`src/rtl/ws2801_pkg.sv`:
```
// Shared types and constants for the WS2801 strip driver.
package ws2801_pkg;

    // Minimum low time on cko that makes a WS2801 latch its shift register.
    localparam int LATCH_US = 500;

    typedef struct packed {
        logic [7:0] red;
        logic [7:0] green;
        logic [7:0] blue;
    } rgb_t;

    typedef enum logic [2:0] {
        IDLE,
        FETCH,
        LOAD,
        SHIFT,
        LATCH
    } state_t;

    // Smallest LATCH_CYCLES value that still honours the strip latch time
    // for a given system clock in kHz (rounded up).
    function automatic int min_latch_cycles(input int clk_khz);
        return (LATCH_US * clk_khz + 999) / 1000;
    endfunction

endpackage

```
`src/rtl/ws2801_strip_driver_if.sv`:
```
// Signal bundle between the strip driver, the pixel buffer and the strip pins.
interface ws2801_strip_driver_if
    import ws2801_pkg::*;
#(
    parameter int AW = 6
);

    logic          start;
    logic          busy;
    logic          done;
    logic          pix_rd;
    logic [AW-1:0] pix_addr;
    rgb_t          pix_data;
    logic          sdo;
    logic          cko;

    // The driver side.
    modport master (
        input  start,
        input  pix_data,
        output busy,
        output done,
        output pix_rd,
        output pix_addr,
        output sdo,
        output cko
    );

    // The host / buffer / strip side.
    modport slave (
        output start,
        output pix_data,
        input  busy,
        input  done,
        input  pix_rd,
        input  pix_addr,
        input  sdo,
        input  cko
    );

endinterface

```
`src/rtl/ws2801_bit_shifter.sv`:
```
// Serialises one 24-bit pixel MSB-first onto sdo/cko. Each bit is a low
// phase of CLK_DIV cycles (sdo updated at its start) followed by a high
// phase of CLK_DIV cycles. last_bit_done is high during the final cycle of
// bit 0's high phase so the controller can move on at the same edge.
module ws2801_bit_shifter
    import ws2801_pkg::*;
#(
    parameter int CLK_DIV = 4
)(
    input  logic clk,
    input  logic rst,
    input  logic load,
    input  rgb_t pix,
    output logic sdo,
    output logic cko,
    output logic last_bit_done
);

    localparam int DW = $clog2(CLK_DIV + 1);

    logic [23:0]   shreg;
    logic [4:0]    bit_cnt;
    logic [DW-1:0] div;
    logic          active;
    logic          phase_end;

    // cko itself tells which half of the bit we are in.
    assign phase_end     = active && (div == DW'(CLK_DIV - 1));
    assign last_bit_done = phase_end && cko && (bit_cnt == 5'd0);

    // Shift register, bit counter and half-period divider.
    always_ff @(posedge clk) begin
        if (rst) begin
            shreg   <= '0;
            bit_cnt <= '0;
            div     <= '0;
            active  <= 1'b0;
            sdo     <= 1'b0;
            cko     <= 1'b0;
        end else if (load) begin
            shreg   <= pix;
            bit_cnt <= 5'd23;
            div     <= '0;
            active  <= 1'b1;
            sdo     <= pix.red[7];
            cko     <= 1'b0;
        end else if (active) begin
            if (!phase_end) begin
                div <= div + 1'b1;
            end else begin
                div <= '0;
                if (!cko) begin
                    cko <= 1'b1;
                end else begin
                    cko <= 1'b0;
                    if (bit_cnt == 5'd0) begin
                        active <= 1'b0;
                        sdo    <= 1'b0;
                    end else begin
                        bit_cnt <= bit_cnt - 1'b1;
                        shreg   <= {shreg[22:0], 1'b0};
                        sdo     <= shreg[22];
                    end
                end
            end
        end
    end

endmodule

```
`src/rtl/ws2801_strip_driver.sv`:
```
// Frame sequencer for a WS2801 strip: fetches each pixel from a
// synchronous-read buffer, hands it to the bit shifter, then holds cko low
// for the latch gap and reports completion on done.
module ws2801_strip_driver
    import ws2801_pkg::*;
#(
    parameter int LEDS         = 50,
    parameter int CLK_DIV      = 4,
    parameter int LATCH_CYCLES = 25_000,
    parameter int AW           = (LEDS > 1) ? $clog2(LEDS) : 1
)(
    input logic                   clk,
    input logic                   rst,
    ws2801_strip_driver_if.master bus
);

    localparam int LW = $clog2(LATCH_CYCLES + 1);

    state_t        state;
    state_t        next_state;
    logic [AW-1:0] index;
    logic [LW-1:0] latch_cnt;
    logic          busy_q;
    logic          done_q;
    logic          pix_rd_q;
    logic          busy_d;
    logic          done_d;
    logic          pix_rd_d;
    logic          last_pixel;
    logic          latch_end;
    logic          last_bit_done;
    logic          sdo;
    logic          cko;

    assign last_pixel = (index == AW'(LEDS - 1));
    assign latch_end  = (latch_cnt == LW'(LATCH_CYCLES - 1));

    ws2801_bit_shifter #(
        .CLK_DIV (CLK_DIV)
    ) u_shifter (
        .clk           (clk),
        .rst           (rst),
        .load          (state == LOAD),
        .pix           (bus.pix_data),
        .sdo           (sdo),
        .cko           (cko),
        .last_bit_done (last_bit_done)
    );

    // State register.
    always_ff @(posedge clk) begin
        if (rst) begin
            state <= IDLE;
        end else begin
            state <= next_state;
        end
    end

    // Next state plus the next values of the registered handshake outputs.
    always_comb begin
        next_state = state;
        busy_d     = 1'b0;
        done_d     = 1'b0;
        pix_rd_d   = 1'b0;
        case (state)
            IDLE:    if (bus.start) next_state = FETCH;
            FETCH:   next_state = LOAD;
            LOAD:    next_state = SHIFT;
            SHIFT:   if (last_bit_done) next_state = last_pixel ? LATCH : FETCH;
            LATCH: begin
                if (latch_end) begin
                    next_state = IDLE;
                    done_d     = 1'b1;
                end
            end
            default: next_state = IDLE;
        endcase
        busy_d   = (next_state != IDLE);
        pix_rd_d = (next_state == FETCH);
    end

    // Registered outputs, pixel index and latch-gap timer.
    always_ff @(posedge clk) begin
        if (rst) begin
            busy_q    <= 1'b0;
            done_q    <= 1'b0;
            pix_rd_q  <= 1'b0;
            index     <= '0;
            latch_cnt <= '0;
        end else begin
            busy_q   <= busy_d;
            done_q   <= done_d;
            pix_rd_q <= pix_rd_d;
            if (state == IDLE && bus.start) begin
                index <= '0;
            end else if (state == SHIFT && last_bit_done && !last_pixel) begin
                index <= index + 1'b1;
            end
            if (state == LATCH) begin
                latch_cnt <= latch_cnt + 1'b1;
            end else begin
                latch_cnt <= '0;
            end
        end
    end

    assign bus.busy     = busy_q;
    assign bus.done     = done_q;
    assign bus.pix_rd   = pix_rd_q;
    assign bus.pix_addr = index;
    assign bus.sdo      = sdo;
    assign bus.cko      = cko;

endmodule

```
`src/flat_wrapper.sv`:
```
// flat-port wrapper written by rule: the top's interface ports become plain ports
module ws2801_strip_driver_flat import ws2801_pkg::*;
#(
    parameter int LEDS         = 50,
    parameter int CLK_DIV      = 4,
    parameter int LATCH_CYCLES = 25_000,
    parameter int AW           = (LEDS > 1) ? $clog2(LEDS) : 1
)
  (clk, rst, bus_start, bus_pix_data, bus_busy, bus_done, bus_pix_rd, bus_pix_addr, bus_sdo, bus_cko);
  ws2801_strip_driver_if #(.AW(AW)) bus_i ();
  input logic clk;
  input logic rst;
  input wire logic [$bits(bus_i.start)-1:0] bus_start;
  input wire logic [$bits(bus_i.pix_data)-1:0] bus_pix_data;
  output wire logic [$bits(bus_i.busy)-1:0] bus_busy;
  output wire logic [$bits(bus_i.done)-1:0] bus_done;
  output wire logic [$bits(bus_i.pix_rd)-1:0] bus_pix_rd;
  output wire logic [$bits(bus_i.pix_addr)-1:0] bus_pix_addr;
  output wire logic [$bits(bus_i.sdo)-1:0] bus_sdo;
  output wire logic [$bits(bus_i.cko)-1:0] bus_cko;
  assign bus_i.start = bus_start;
  assign bus_i.pix_data = bus_pix_data;
  assign bus_busy = bus_i.busy;
  assign bus_done = bus_i.done;
  assign bus_pix_rd = bus_i.pix_rd;
  assign bus_pix_addr = bus_i.pix_addr;
  assign bus_sdo = bus_i.sdo;
  assign bus_cko = bus_i.cko;
  ws2801_strip_driver #(.LEDS(LEDS), .CLK_DIV(CLK_DIV), .LATCH_CYCLES(LATCH_CYCLES), .AW(AW)) u_core (.clk(clk), .rst(rst), .bus(bus_i));
endmodule
```
`config.mk`:
```
export PLATFORM = ihp-sg13g2
export DESIGN_NAME = ws2801_strip_driver_flat
export DESIGN_NICKNAME = d
export VERILOG_FILES = /design/src/rtl/ws2801_pkg.sv /design/src/rtl/ws2801_strip_driver_if.sv /design/src/rtl/ws2801_bit_shifter.sv /design/src/rtl/ws2801_strip_driver.sv /design/src/flat_wrapper.sv
export SDC_FILE = /design/constraint.sdc
export NUM_CORES = 1
export LEC_CHECK = 0
export BUFFER_PORTS_ARGS = -buffer_cell sg13g2_buf_2
export CAP_MARGIN = 20
export CORE_AREA = 18 18 117 120
export CTS_CLUSTER_DIAMETER = 200
export CTS_CLUSTER_SIZE = 5
export DETAILED_ROUTE_END_ITERATION = 16
export DIE_AREA = 0 0 135 138
export PLACE_DENSITY = 0.78
export SKIP_LAST_GASP = 1
export SLEW_MARGIN = 0
export SYNTH_ARGS = -nofsm -noshare
export SYNTH_HDL_FRONTEND = slang
export SYNTH_SLANG_ARGS = --single-unit
```
`constraint.sdc`:
```
create_clock -name clk -period 1.28 [get_ports clk]
set_input_delay 0.256 -clock clk [delete_from_list [all_inputs] [get_ports clk]]
set_output_delay 0.256 -clock clk [all_outputs]
set_load 0.03 [all_outputs]
```
== Word level (Yosys, flattened, before mapping) ==
Cells that the tools add are included.
Widths: inputs -> output; s select.

* Flip-flop bits (word level): 61
* Input bits: 27
* Word-level logic and storage cells: 76

* Add/subtract/negate cells: 4
* Eq/ne operators: 9
* Mux-type cells: 28
* Bitwise logic cells: 2
* Reduce and logical (&&, ||, !) cells: 20

{| class="wikitable"
|+ Operators by type and width
! kind !! number
|-
| $mux 23 || 5
|-
| $mux 5 || 5
|-
| $add 15x1->15 const B || 1
|-
| $eq 15x15->1 const B || 1
|-
| $mux 3 || 5
|-
| $pmux 3 s5 || 1
|-
| $mux 1 || 12
|-
| $eq 3x2->1 const B || 3
|-
| $reduce_and 4->1 || 2
|-
| $add 6x1->6 const B || 1
|-
| $eq 3x1->1 const B || 2
|-
| $eq 6x6->1 const B || 1
|-
| $logic_and 1x1->1 || 6
|-
| $reduce_bool 2->1 || 3
|-
| $reduce_or 2->1 || 3
|-
| $logic_not 5->1 || 1
|-
| $sub 5x1->5 const B || 1
|-
| $add 3x1->3 const B || 1
|-
| $eq 3x3->1 const B || 1
|-
| $logic_not 3->1 || 1
|-
| $reduce_and 3->1 || 1
|-
| $reduce_bool 3->1 || 1
|-
| $ne 2x2->1 const B || 1
|-
| $not 1->1 || 2
|-
| other kinds (2) || 2
|}

== Longest topological paths before layout ==
Gate-level depths: netlist of the first run.

* Depth after elaboration: 7
* Gate-level depth with buffers: 7

== Hierarchy ==
A second synthesis of the first run with hierarchy kept.

* Cell total of the unflattened synthesis: 362
* Area, all modules: 6,205.2 um2

{| class="wikitable"
|+ Modules (own cells, without submodules)
! module !! times used !! cells each !! area an instance (um2) !! sequential area each (um2)
|-
| ws2801_bit_shifter || 1 || 221 || 3,770.3 || 1,665.6
|-
| ws2801_strip_driver || 1 || 141 || 2,434.9 || 1,322.7
|}

== Worst setup path after synthesis of the first run ==
Ideal clock, no wire load.

* Path type: reg2reg
* Start: register u_core.u_shifter.cko
* End: register u_core.u_shifter.shreg[2]
* Setup time: 0.124 ns
* Data arrival time: 1.092 ns
* Data required time: 1.156 ns
* Path slack: 0.065 ns
* Cell stages (with the launch flop): 8
* Buffers on the path: 2
* Clock period less this slack: 1.215 ns
* Cells stage by stage: dfrbpq_1 inv_1 or3_1 buf_4 nor2_2 buf_8 mux2_1 a21oi_1

* Word-level cells in the longest chain between the ends: 2

{| class="wikitable"
|+ RTL lines
! element !! line !! RTL
|-
| from (decl) || ws2801_bit_shifter.sv:15 || <nowiki>output logic cko,</nowiki>
|-
| from (signal assigned) || ws2801_bit_shifter.sv:39 || <nowiki>cko <= 1'b0;</nowiki>
|-
| from (signal assigned) || ws2801_bit_shifter.sv:46 || <nowiki>cko <= 1'b0;</nowiki>
|-
| from (signal assigned) || ws2801_bit_shifter.sv:53 || <nowiki>cko <= 1'b1;</nowiki>
|-
| $reduce_bool 2->1 (no source line) || n/a ||
|-
| $reduce_and 4->1 (no source line) || n/a ||
|-
| to (signal assigned) || ws2801_bit_shifter.sv:41 || <nowiki>shreg <= pix;</nowiki>
|-
| to (signal assigned) || ws2801_bit_shifter.sv:61 || <nowiki>shreg <= {shreg[22:0], 1'b0};</nowiki>
|-
| to (decl) || ws2801_bit_shifter.sv:21 || <nowiki>logic [23:0] shreg;</nowiki>
|}

No other way between the ends.
A chain may end at the register's enable or synchronous reset.

== Worst setup path in the final report of the first run ==
* Start: register u_core.u_shifter.bit_cnt[1]
* End: register u_core.pix_rd_q (netlist: u_core.bus.pix_rd)

* Word-level cells in the longest chain between the ends: 5

{| class="wikitable"
|+ RTL lines
! element !! line !! RTL
|-
| from (decl) || ws2801_bit_shifter.sv:22 || <nowiki>logic [4:0] bit_cnt;</nowiki>
|-
| from (signal assigned) || ws2801_bit_shifter.sv:60 || <nowiki>bit_cnt <= bit_cnt - 1'b1;</nowiki>
|-
| $logic_not 5->1 || ws2801_bit_shifter.sv:29 || <nowiki>assign last_bit_done = phase_end && cko && (bit_cnt == 5'd0);</nowiki>
|-
| $logic_and 1x1->1 || ws2801_bit_shifter.sv:29 ||
|-
| $mux 3 || ws2801_strip_driver.sv:69 || <nowiki>SHIFT: if (last_bit_done) next_state = last_pixel ? LATCH : FETCH;</nowiki>
|-
| $pmux 3 s5 || ws2801_strip_driver.sv:65 || <nowiki>case (state)</nowiki>
|-
| $eq 3x1->1 || ws2801_strip_driver.sv:79 || <nowiki>pix_rd_d = (next_state == FETCH);</nowiki>
|-
| to (signal assigned) || ws2801_strip_driver.sv:93 || <nowiki>pix_rd_q <= pix_rd_d;</nowiki>
|-
| to (decl) || ws2801_strip_driver.sv:25 || <nowiki>logic pix_rd_q;</nowiki>
|}

No other way between the ends.

==> flow_summary.yaml, run 1 <==
run_status:
  outcome: "finished with violations"
  violations: "fanout limit"
sta:
  slew_viol_final: 0
  hold_viol: 0
  max_slew_margin_pct: 90.6
  finClkSkew_ns: 0.00351
  holdWs_ns: 0.131
  finalWorstSetupSlack_ns: 0.0874
  drv_fanout: 1
  finalSetupViolCount: 0
  fmax_ghz: 0.839
  worstMarginPinSlew_ns: 0.237
  rsz0062_at_grt: "false"
  min_period_ns: 1.19
  finalCritPeriodShare_pct: 93.2
  final.setup.tns_ns: 0
final_layout:
  utilization_pct: 71.3
  seqCellArea_mm2: 0.00299
  multi_input_area_mm2: 0.00220
  layout.cells.non_filler: 453
  area_growth_pct: 24.9
  fin_area_mm2: 0.00690
  diodes: 0
  fin_nets: 479
  fill_cells: 457
  drive_above_1_share_pct: 15.7
power:
  switching_share_pct: 16.0
  power_leakage_nw: 209
  seq_power_share_pct: 60.7
  p_sw_uw: 716
  internal_power_mw: 3.76
  power_per_cell_area_mw_per_mm2: 649
  total_power_mw: 4.48
  combPwrFrac_pct: 6.5
  ir_worst_vdd_mv: 7.43
  pwr-share-clk_pct: 32.8
placed_design:
  place_ws_ns: 0.0540
  gp_congestion: 0.461
  place_area_mm2: 0.00640
  dp_cells: 424
  hpwl_um: 6820
  io_buffers: 37
worst_setup_path:
  cp_max_fo: 8
  arrival_ns: 1.39
  critPathLaunchType: "flip-flop"
  reg2reg_depth: 6
  required_ns: 1.47
  path_class: "reg -> reg"
  worst_setup_path_end_kind: "flip-flop"
route:
  wl_per_cell_um: 19.7
  ant_nets: 0
  vias: 2406
  wirelength_um: 8930
  wl_metal2_um: 5360
  wl_metal3_um: 3390
  vias_per_cell: 5.31
  drtPass1Iterations: 4
  wl_metal4_um: 171
  drt_iter0_drc: 102
  drc_errors: 0
flow_run:
  maxCapViolCount: 0
global_route:
  metal2_usage_pct: 19.1
  grt_max_degree: 17
  globalRouteTotalUtil_pct: 7.02
  overflow: 0
  busiest_layer: "Metal2"
  grt_pass1_vias: 2468
  grt_pass1_wl_um: 14700
  grt_antenna_before_repair: 0
  use_metal4_pct: 0
  metal3_usage_pct: 9.92
logic_synthesis:
  syn_inst: 312
  yosys.cell_types.count: 32
  ys_seq_area_share_pct: 54.1
  yosysWarnings: 1
  syn_area_mm2: 0.00552
  syn_area_per_cell_um2: 17.7
  ys.flop_type: "dfrbpq_1"
  synth_seq_cells: 61
floorplanning:
  core_area_mm2: 0.00967
  tapCellCount: 0
  die_w_um: 135
  start_util_pct: 57.1
  rows: 26
  ios: 38
  dieArea_mm2: 0.0186
  die_h_um: 138
clocking:
  clkTransAtPathRegs_ns: 0.03
  cts_tree: "built"
  cts_inserted_buffers: 17
  cts_buffer_depth: 2
  hold_buffers: 0
  clkSinkCount: 61
  cts-root-buf: "buf_4"
  worstSkewPairLatency_ns: 0.33
  ctsHtreeMaxLevel: 4
min_path:
  min_path_type: "in -> reg"
  hold_depth: 3
## per-layer routing
layer   vias up  part of all wire (%)
Metal1     1324                     -
Metal2     1041                    60
Metal3       41                    38
Metal4        0                   1.9
Metal5        -                     0
## synth_stat cells, types with 4 or more instances
cell	number	area, um^2
nand2_1	11	79.8
nand2b_1	4	36.3
mux2_1	20	363
nor3_1	5	45.4
xor2_1	15	218
a21oi_1	35	318
nor2_1	30	218
o21ai_1	26	236
buf_1	13	94.3
nand4_1	14	152
dfrbpq_1	61	2990
nand3_1	8	72.6
xnor2_1	10	145
inv_1	31	169
## layout by cell type (no fill, tap or decap), drive strengths merged
cell type,n
buf,94
dfrbpq,61
tiehi,61
a21oi,35
inv,34
nor2,31
o21ai,26
mux2,20
xor2,15
nand4,14
nand2,12
xnor2,10
nand3,8
nor3,7
nand2b,5
nor4,5
or3,3
and3,2
nor2b,2
and2,2
nand3b,2
or4,1
or2,1
and4,1
a22oi,1
## worst max-delay path, stage by stage, from the launching register on
cell and delay (ns):
dfrbpq_1 0.19, or3_1 0.19, nor3_2 0.19, buf_8 0.13
nand4_1 0.15, nor2b_1 0.11, a21oi_1 0.09
## sequential cells by signal, summed over array words and instances (netlist names)
register / cells
u_core.latch_cnt: 15
u_core.bus.done: 1
u_core.u_shifter.cko: 1
u_core.u_shifter.sdo: 1
u_core.bus.pix_addr: 6
u_core.u_shifter.div: 3
u_core.u_shifter.active: 1
u_core.state: 3
u_core.bus.pix_rd: 1
u_core.bus.busy: 1
u_core.u_shifter.shreg: 23
u_core.u_shifter.bit_cnt: 5
## power by group through the flow
| stage | clock network (mW) | registers [mW] | logic, mW |
|---|---|---|---|
| 2_1_floorplan | 0 | 2.74 | 0.169 |
| 3_3_place_gp | 0 | 2.74 | 0.269 |
| 3_5_place_dp | 0 | 2.74 | 0.277 |
| 4_1_cts | 1.49 | 2.72 | 0.280 |
| 5_1_grt | 1.59 | 2.72 | 0.328 |
| 6_report | 1.47 | 2.72 | 0.293 |
## logic make-up (layout without fill, tap and decap cells)
group                  after synthesis  after routing  synth area share (%)
AND/OR/NAND/NOR                     96             96                  16.5
AO/OA/AOI/OAI                       62             62                  10.2
buffers and inverters               47            128                  5.88
flip-flops                          61             61                  54.1
multiplexers                        20             20                  6.57
XOR/XNOR                            25             25                  6.57
other                                1             61                 0.131
## path summary, 6_finish.rpt
kind | startpoint | to | slack [ns]
worst max-delay path | u_core.u_shifter.bit_cnt[1] | u_core.bus.pix_rd | 0.09
worst min-delay path | bus_pix_data[8] | u_core.u_shifter.shreg[8] | 0.13
worst max register to register | u_core.u_shifter.bit_cnt[1] | u_core.bus.pix_rd | 0.09
worst min register to register | u_core.u_shifter.div[2] | u_core.u_shifter.div[2] | 0.29
## final cells by class
cell class	count	share of cell area [%]
Tie cell	61	6.42
Multi-Input combinational cell	203	31.9
Timing Repair Buffer	77	9.94
Inverter	31	2.45
Clock inverter	3	0.237
Sequential cell	61	43.3
Clock buffer	17	5.68
## repair_timing
action	CTS	global route
setup buffers	0	9
resized for setup	0	3
endpoints found under the setup margin	0	25
Power figures use the tool's default switching activity.
==> run 2, diff against run 1 <==
--- a/config.mk
+++ b/config.mk
@@ -7,14 +7,15 @@
 export LEC_CHECK = 0
 export BUFFER_PORTS_ARGS = -buffer_cell sg13g2_buf_2
 export CAP_MARGIN = 20
-export CORE_AREA = 18 18 117 120
+export CORE_AREA = 18 18 122 125
 export CTS_CLUSTER_DIAMETER = 200
 export CTS_CLUSTER_SIZE = 5
 export DETAILED_ROUTE_END_ITERATION = 16
-export DIE_AREA = 0 0 135 138
-export PLACE_DENSITY = 0.78
+export DIE_AREA = 0 0 140 143
+export PLACE_DENSITY = 0.79
 export SKIP_LAST_GASP = 1
 export SLEW_MARGIN = 0
 export SYNTH_ARGS = -nofsm -noshare
 export SYNTH_HDL_FRONTEND = slang
+export SYNTH_HIERARCHICAL = 1
 export SYNTH_SLANG_ARGS = --single-unit
==> flow_summary.yaml, run 2 <==
run_status:
  outcome: "finished with violations"
  violations: "fanout limit"
sta:
  holdWs_ns: 0.122
  finClkSkew_ns: 0.00445
  drv_fanout: 1
  slew_viol_final: 0
  min_period_ns: 1.27
  finalSetupViolCount: 0
  final.setup.tns_ns: 0
  finalCritPeriodShare_pct: 99.2
  hold_viol: 0
  worstMarginPinSlew_ns: 0.275
  max_slew_margin_pct: 89.1
  fmax_ghz: 0.787
  rsz0062_at_grt: "true"
final_layout:
  diodes: 0
  largest-register: "u_core/u_shifter/shreg"
  fin_nets: 535
  area_growth_pct: 23.2
  largest_register_ffs: 23
  final_cell_mix: "tiehi, buf_1, dfrbpq_1, nor2_1, buf_2"
  layout_commonest_cell: "tiehi"
  drive_above_1_share_pct: 20.8
  fill_cells: 528
  layout.cells.non_filler: 520
min_path:
  hold-path-endpoint: "u_core/u_shifter/shreg[6]"
  min_path_type: "in -> reg"
  min_from: "bus_pix_data[6]"
  hold_depth: 3
worst_setup_path:
  reg2reg_depth: 8
  path_class: "reg -> reg"
  slowest_stage: "dfrbpq_1"
  critPathLaunchType: "flip-flop"
  arrival_ns: 1.47
  reg2reg_from: "u_core/u_shifter/div[0]"
  worstPathCellList: "and3_2 -> nand3_1 -> buf_1 -> nor2_2 -> and2_2 -> nand3_1 -> or3_1 -> a21oi_1"
  required_ns: 1.48
  crit_top_cell: "nand3_1"
  worst_setup_path_end_kind: "flip-flop"
  r2r_setup_slack_ns: 0.01
  cp_slowest_stage_delay_ns: 0.18
  cp_num_buf_inv: 1
  reg2reg_to: "u_core/bus.pix_addr[1]"
  crit_family: "simple AND/OR/NAND/NOR gates"
  cp_max_fo: 8
floorplanning:
  dieArea_mm2: 0.0200
  start_util_pct: 56.5
  die_h_um: 143
  tapCellCount: 0
  die_w_um: 140
  rows: 28
  core_area_mm2: 0.0110
  ios: 38
clocking:
  cts-root-buf: "buf_4"
  cts_buffer_depth: 2
  cts_tree: "built"
  ctsHtreeMaxLevel: 4
  clkSinkCount: 61
  hold_buffers: 0
  cts_inserted_buffers: 17
  worstSkewPairLatency_ns: 0.33
  clkTransAtPathRegs_ns: 0.03
logic_synthesis:
  synth_top_area_share_pct: 48.2
  synth_area_leaders: "dfrbpq_1, nor4_2, nor2_1, nor3_2, a21oi_1"
  syn_area_mm2: 0.00621
  syn_area_per_cell_um2: 17.1
  synth_top_area_cell: "dfrbpq_1"
  ys_seq_area_share_pct: 48.2
  yosysWarnings: 5
  yosysMostFrequentCell: "dfrbpq_1"
  synthTopCellsByCount: "dfrbpq_1, nor2_1, a21oi_1"
  synth_seq_cells: 61
  ys.flop_type: "dfrbpq_1"
  yosys.cell_types.count: 35
  syn_inst: 362
route:
  vias_per_cell: 5.49
  vias: 2855
  wl_per_cell_um: 20.0
  drt_iter0_drc: 151
  ant_nets: 0
  wirelength_um: 10400
  drtPass1Iterations: 4
  drc_errors: 0
global_route:
  overflow: 0
  grt_pass1_vias: 2903
  grt_antenna_before_repair: 0
  globalRouteTotalUtil_pct: 7.60
  grt_pass1_wl_um: 17100
  grt_max_degree: 17
placed_design:
  io_buffers: 37
  dp_cells: 483
  gp_congestion: 0.480
  hpwl_um: 7800
flow_run:
  maxCapViolCount: 0
power:
  power_leakage_nw: 245
  ir_worst_vdd_mv: 6.50
  power_per_cell_area_mw_per_mm2: 625
  total_power_mw: 4.78
## run 2: changes by cell type after synthesis, sizes merged, moves of 4 or more
| cell | previous run | this run |
|---|---|---|
| mux2 | 20 | 2 |
| o21ai | 26 | 10 |
| nand4 | 14 | 5 |
| xor2 | 15 | 6 |
| buf | 16 | 24 |
| nor3 | 7 | 32 |
| nor4 | 5 | 32 |
| inv | 31 | 11 |
| or2 | 1 | 27 |
| nor2b | 2 | 6 |
| nor2 | 31 | 53 |
## run 2: worst max path at each step
stage                                start                    endpoint  slack (ns)  cells after the start
2_1_floorplan  u_core/u_shifter/bit_cnt[1]      u_core/bus.pix_addr[1]       -0.03                     10
3_3_place_gp       u_core/u_shifter/active  u_core/u_shifter/shreg[12]        0.04                      7
3_5_place_dp       u_core/u_shifter/div[1]  u_core/u_shifter/shreg[13]        0.02                      7
4_1_cts            u_core/u_shifter/div[1]  u_core/u_shifter/shreg[12]       0.009                      7
5_1_grt            u_core/u_shifter/active   u_core/u_shifter/shreg[1]       -0.06                      7
6_report           u_core/u_shifter/div[0]      u_core/bus.pix_addr[1]        0.01                      8
## run 2: routing by layer
layer	share of wire [%]	GRT usage (%)	wire [um]	up-vias
Metal1	-	-	-	1549
Metal2	56	21.4	5860	1234
Metal3	39	10.4	4100	72
Metal4	4.0	0.120	420	0
Metal5	0	0	0	-
## run 2: report_power, final
| group | switching (mW) | total, mW | internal [mW] |
|---|---|---|---|
| combinational | 0.284 | 0.458 | 0.174 |
| sequential | 0.0213 | 2.71 | 2.69 |
| clock | 0.567 | 1.61 | 1.04 |
| total | 0.872 | 4.78 | 3.91 |
## run 2: through the flow
stage,setup WS (ns),util [%],area (um^2)
after floorplan,-0.0275,-,6720
after detailed placement,0.0178,64.6,7090
after CTS,0.00891,69.0,7580
after global placement,0.0427,64.6,7090
final,0.00971,69.7,7640
after global routing,-0.0613,69.7,7640
## run 2: cells by family (layout without fill, tap and decap cells)
logic type / Yosys count / in the layout / synth area share, %
DFF: 61 / 61 / 48.2
AOI/OAI and AO/OA: 46 / 46 / 6.87
other: 2 / 61 / 0.234
and+or+nand+nor: 200 / 200 / 34.9
buffers and inverters: 35 / 134 / 5.56
xor gates and xnor gates: 16 / 16 / 3.74
muxes: 2 / 2 / 0.585
## run 2: worst min-delay path: stages
cell and delay (ns):
buf_2 0.06, nor2_1 0.06, nor4_1 0.04
## run 2: area by class of cell
cell class / instances / area [um^2] / area share, %
clock inverter: 3 / 16.3 / 0.214
tie: 61 / 443 / 5.79
clock buffer: 28 / 472 / 6.17
timing repair buffer: 92 / 777 / 10.2
inverter: 11 / 59.9 / 0.783
sequential: 61 / 2990 / 39.1
multi-input combinational: 264 / 2880 / 37.7
## run 2: repair_timing
action / 4_1_cts / 5_1_grt
setup buffers: 0 / 6
endpoints found under the setup margin: 5 / 30
gates resized for setup: 2 / 2
pin swaps: 0 / 8
==> run 3, diff against run 2 <==
--- a/config.mk
+++ b/config.mk
@@ -5,14 +5,15 @@
 export SDC_FILE = /design/constraint.sdc
 export NUM_CORES = 1
 export LEC_CHECK = 0
+export ABC_AREA = 1
 export BUFFER_PORTS_ARGS = -buffer_cell sg13g2_buf_2
 export CAP_MARGIN = 20
-export CORE_AREA = 18 18 122 125
+export CORE_AREA = 18 18 120 123
 export CTS_CLUSTER_DIAMETER = 200
 export CTS_CLUSTER_SIZE = 5
 export DETAILED_ROUTE_END_ITERATION = 16
-export DIE_AREA = 0 0 140 143
-export PLACE_DENSITY = 0.79
+export DIE_AREA = 0 0 138 141
+export PLACE_DENSITY = 0.78
 export SKIP_LAST_GASP = 1
 export SLEW_MARGIN = 0
 export SYNTH_ARGS = -nofsm -noshare
==> flow_summary.yaml, run 3 <==
worst_setup_path:
  reg2reg_depth: 12
  cp_max_fo: 4
  cp_slowest_stage_delay_ns: 0.18
  reg2reg_to: "u_core/bus.pix_addr[1]"
  arrival_ns: 1.60
  crit_cells: 12
  worst_setup_path_end_kind: "flip-flop"
  crit_start: "u_core/u_shifter/bit_cnt[3]"
  worstPathCellList: "nor2_1 -> nand2_1 -> nand2b_1 -> nor2_2 -> nand3_1 -> nor2_2 -> nand2_2 -> buf_1 -> buf_8 -> nor3_2 -> buf_1 -> nor3_1"
  reg2reg_from: "u_core/u_shifter/bit_cnt[3]"
  r2r_setup_slack_ns: -0.11
  slowest_stage: "dfrbpq_1"
  path_class: "reg -> reg"
  cp-endpoint: "u_core/bus.pix_addr[1]"
  required_ns: 1.48
  critPathLaunchType: "flip-flop"
  cp_num_buf_inv: 3
  crit_family: "simple AND/OR/NAND/NOR gates"
clocking:
  worstSkewPairLatency_ns: 0.33
  cts_inserted_buffers: 17
  cts-root-buf: "buf_4"
  cts_tree: "built"
  ctsHtreeMaxLevel: 4
  clkTransAtPathRegs_ns: 0.03
  cts_buffer_depth: 2
  clkSinkCount: 61
floorplanning:
  start_util_pct: 56.7
  rows: 27
  die_h_um: 141
  core_area_mm2: 0.0104
  die_w_um: 138
  ios: 38
  tapCellCount: 0
  dieArea_mm2: 0.0195
sta:
  finalSetupViolCount: 6
  min_period_ns: 1.39
  hold_viol: 0
  worstMarginPinSlew_ns: 0.315
  finalCritPeriodShare_pct: 109
  finalWorstSetupSlack_ns: -0.114
  finClkSkew_ns: 0.00515
  max_slew_margin_pct: 87.5
  rsz0062_at_grt: "true"
  fmax_ghz: 0.718
  final.setup.tns_ns: -0.458
  slew_viol_final: 0
  drv_fanout: 1
logic_synthesis:
  yosys.cell_types.count: 26
  syn_area_mm2: 0.00588
  synth_seq_cells: 61
  ys_seq_area_share_pct: 50.8
  syn_area_per_cell_um2: 15.8
  synth_area_leaders: "dfrbpq_1, nor2_1, nand2_1, nand3_1, a21oi_1"
  yosysWarnings: 5
  yosysMostFrequentCell: "dfrbpq_1"
  synth_top_area_share_pct: 50.8
  syn_inst: 373
  synthTopCellsByCount: "dfrbpq_1, nor2_1, nand2_1"
  synth_top_area_cell: "dfrbpq_1"
  ys.flop_type: "dfrbpq_1"
global_route:
  grt_pass1_wl_um: 16000
  grt_max_degree: 17
  grt_pass1_vias: 2768
  overflow: 0
  globalRouteTotalUtil_pct: 7.16
  grt_antenna_before_repair: 0
power:
  seq_power_share_pct: 57.4
  ir_worst_vdd_mv: 4.99
  power_leakage_nw: 223
  switching_share_pct: 17.2
  combPwrFrac_pct: 8.4
  power_per_cell_area_mw_per_mm2: 630
  internal_power_mw: 3.91
  total_power_mw: 4.72
  p_sw_uw: 812
  pwr-share-clk_pct: 34.3
route:
  wl_metal2_um: 5730
  wl_metal4_um: 191
  vias_per_cell: 5.03
  drtPass1Iterations: 4
  wl_metal3_um: 3540
  drc_errors: 0
  vias: 2708
  ant_nets: 0
  drt_iter0_drc: 153
  wl_per_cell_um: 17.6
  wirelength_um: 9460
placed_design:
  dp_cells: 497
  gp_congestion: 0.455
  io_buffers: 37
  place_ws_ns: -0.0419
  hpwl_um: 7040
flow_run:
  maxCapViolCount: 0
final_layout:
  layout_commonest_cell: "tiehi"
  largest-register: "u_core/u_shifter/shreg"
  area_growth_pct: 27.3
  drive_above_1_share_pct: 25.3
  utilization_pct: 72.1
  largest_register_ffs: 23
  multi_input_area_mm2: 0.00256
  fin_nets: 552
  final_cell_mix: "tiehi, dfrbpq_1, buf_1, buf_2, nor2_1"
  seqCellArea_mm2: 0.00299
  fill_cells: 486
  diodes: 0
  layout.cells.non_filler: 538
run_status:
  violations: "fanout limit, setup timing"
  outcome: "finished with violations"
min_path:
  min_path_type: "in -> reg"
  hold_depth: 2
-- run 3: worst min path at each step --
| stage | from | end | slack (ns) |
|---|---|---|---|
| 2_1_floorplan | u_core/latch_cnt[0] | u_core/latch_cnt[0] | 0.26 |
| 5_1_grt | rst | u_core/u_shifter/shreg[22] | 0.11 |
| 4_1_cts | rst | u_core/u_shifter/shreg[22] | 0.11 |
| 3_5_place_dp | u_core/latch_cnt[0] | u_core/latch_cnt[0] | 0.28 |
| 6_report | rst | u_core/u_shifter/shreg[22] | 0.12 |
| 3_3_place_gp | u_core/latch_cnt[0] | u_core/latch_cnt[0] | 0.28 |
-- run 3: per-layer routing --
metal   GRT usage, %  vias to the layer above  share of wire [%]
Metal1             -                     1520                  -
Metal3          9.45                       40                 37
Metal4         0.147                        0                2.0
Metal2          20.7                     1148                 61
Metal5             0                        -                  0
-- run 3: area by class of cell --
type	instances	area share (%)
tie cells	61	5.91
inverters	34	2.52
flip-flops and latches	61	40.0
clock inverters	3	0.218
repair buffers	91	10.8
multi-input cells	259	34.2
clock buffers	29	6.40
-- run 3: cells by family (layout without fill, tap and decap cells) --
logic type                Yosys count  count (layout)  share of synthesized area (%)
and+or+nand+nor                   201             201                           31.7
DFF                                61              61                           50.8
AOI/OAI and AO/OA                  55              55                           9.87
buffers and inverters              51             157                           6.66
xor gates and xnor gates            3               3                          0.740
other                               2              61                          0.247
-- run 3: repair_timing --
action | in CTS | in global routing
hold buffers | 0 | 0
pin swaps | 3 | 7
endpoints found under the setup margin | 3 | 33
resized for setup | 1 | 17
setup buffers | 3 | 7
-- run 3: stage by stage --
step           hold WS [ns]  area (um^2)
2_1_floorplan         0.259         6340
3_3_place_gp          0.277         6840
3_5_place_dp          0.280         6840
4_1_cts               0.111         7360
5_1_grt               0.107         7490
6_report              0.120         7490
-- run 3: power groups by stage --
stage | Combinational (mW) | Sequential, mW | Clock (mW)
6_report | 0.395 | 2.71 | 1.62
3_5_place_dp | 0.386 | 2.73 | 0
2_1_floorplan | 0.264 | 2.74 | 0
3_3_place_gp | 0.379 | 2.73 | 0
4_1_cts | 0.390 | 2.71 | 1.65
5_1_grt | 0.442 | 2.71 | 1.73
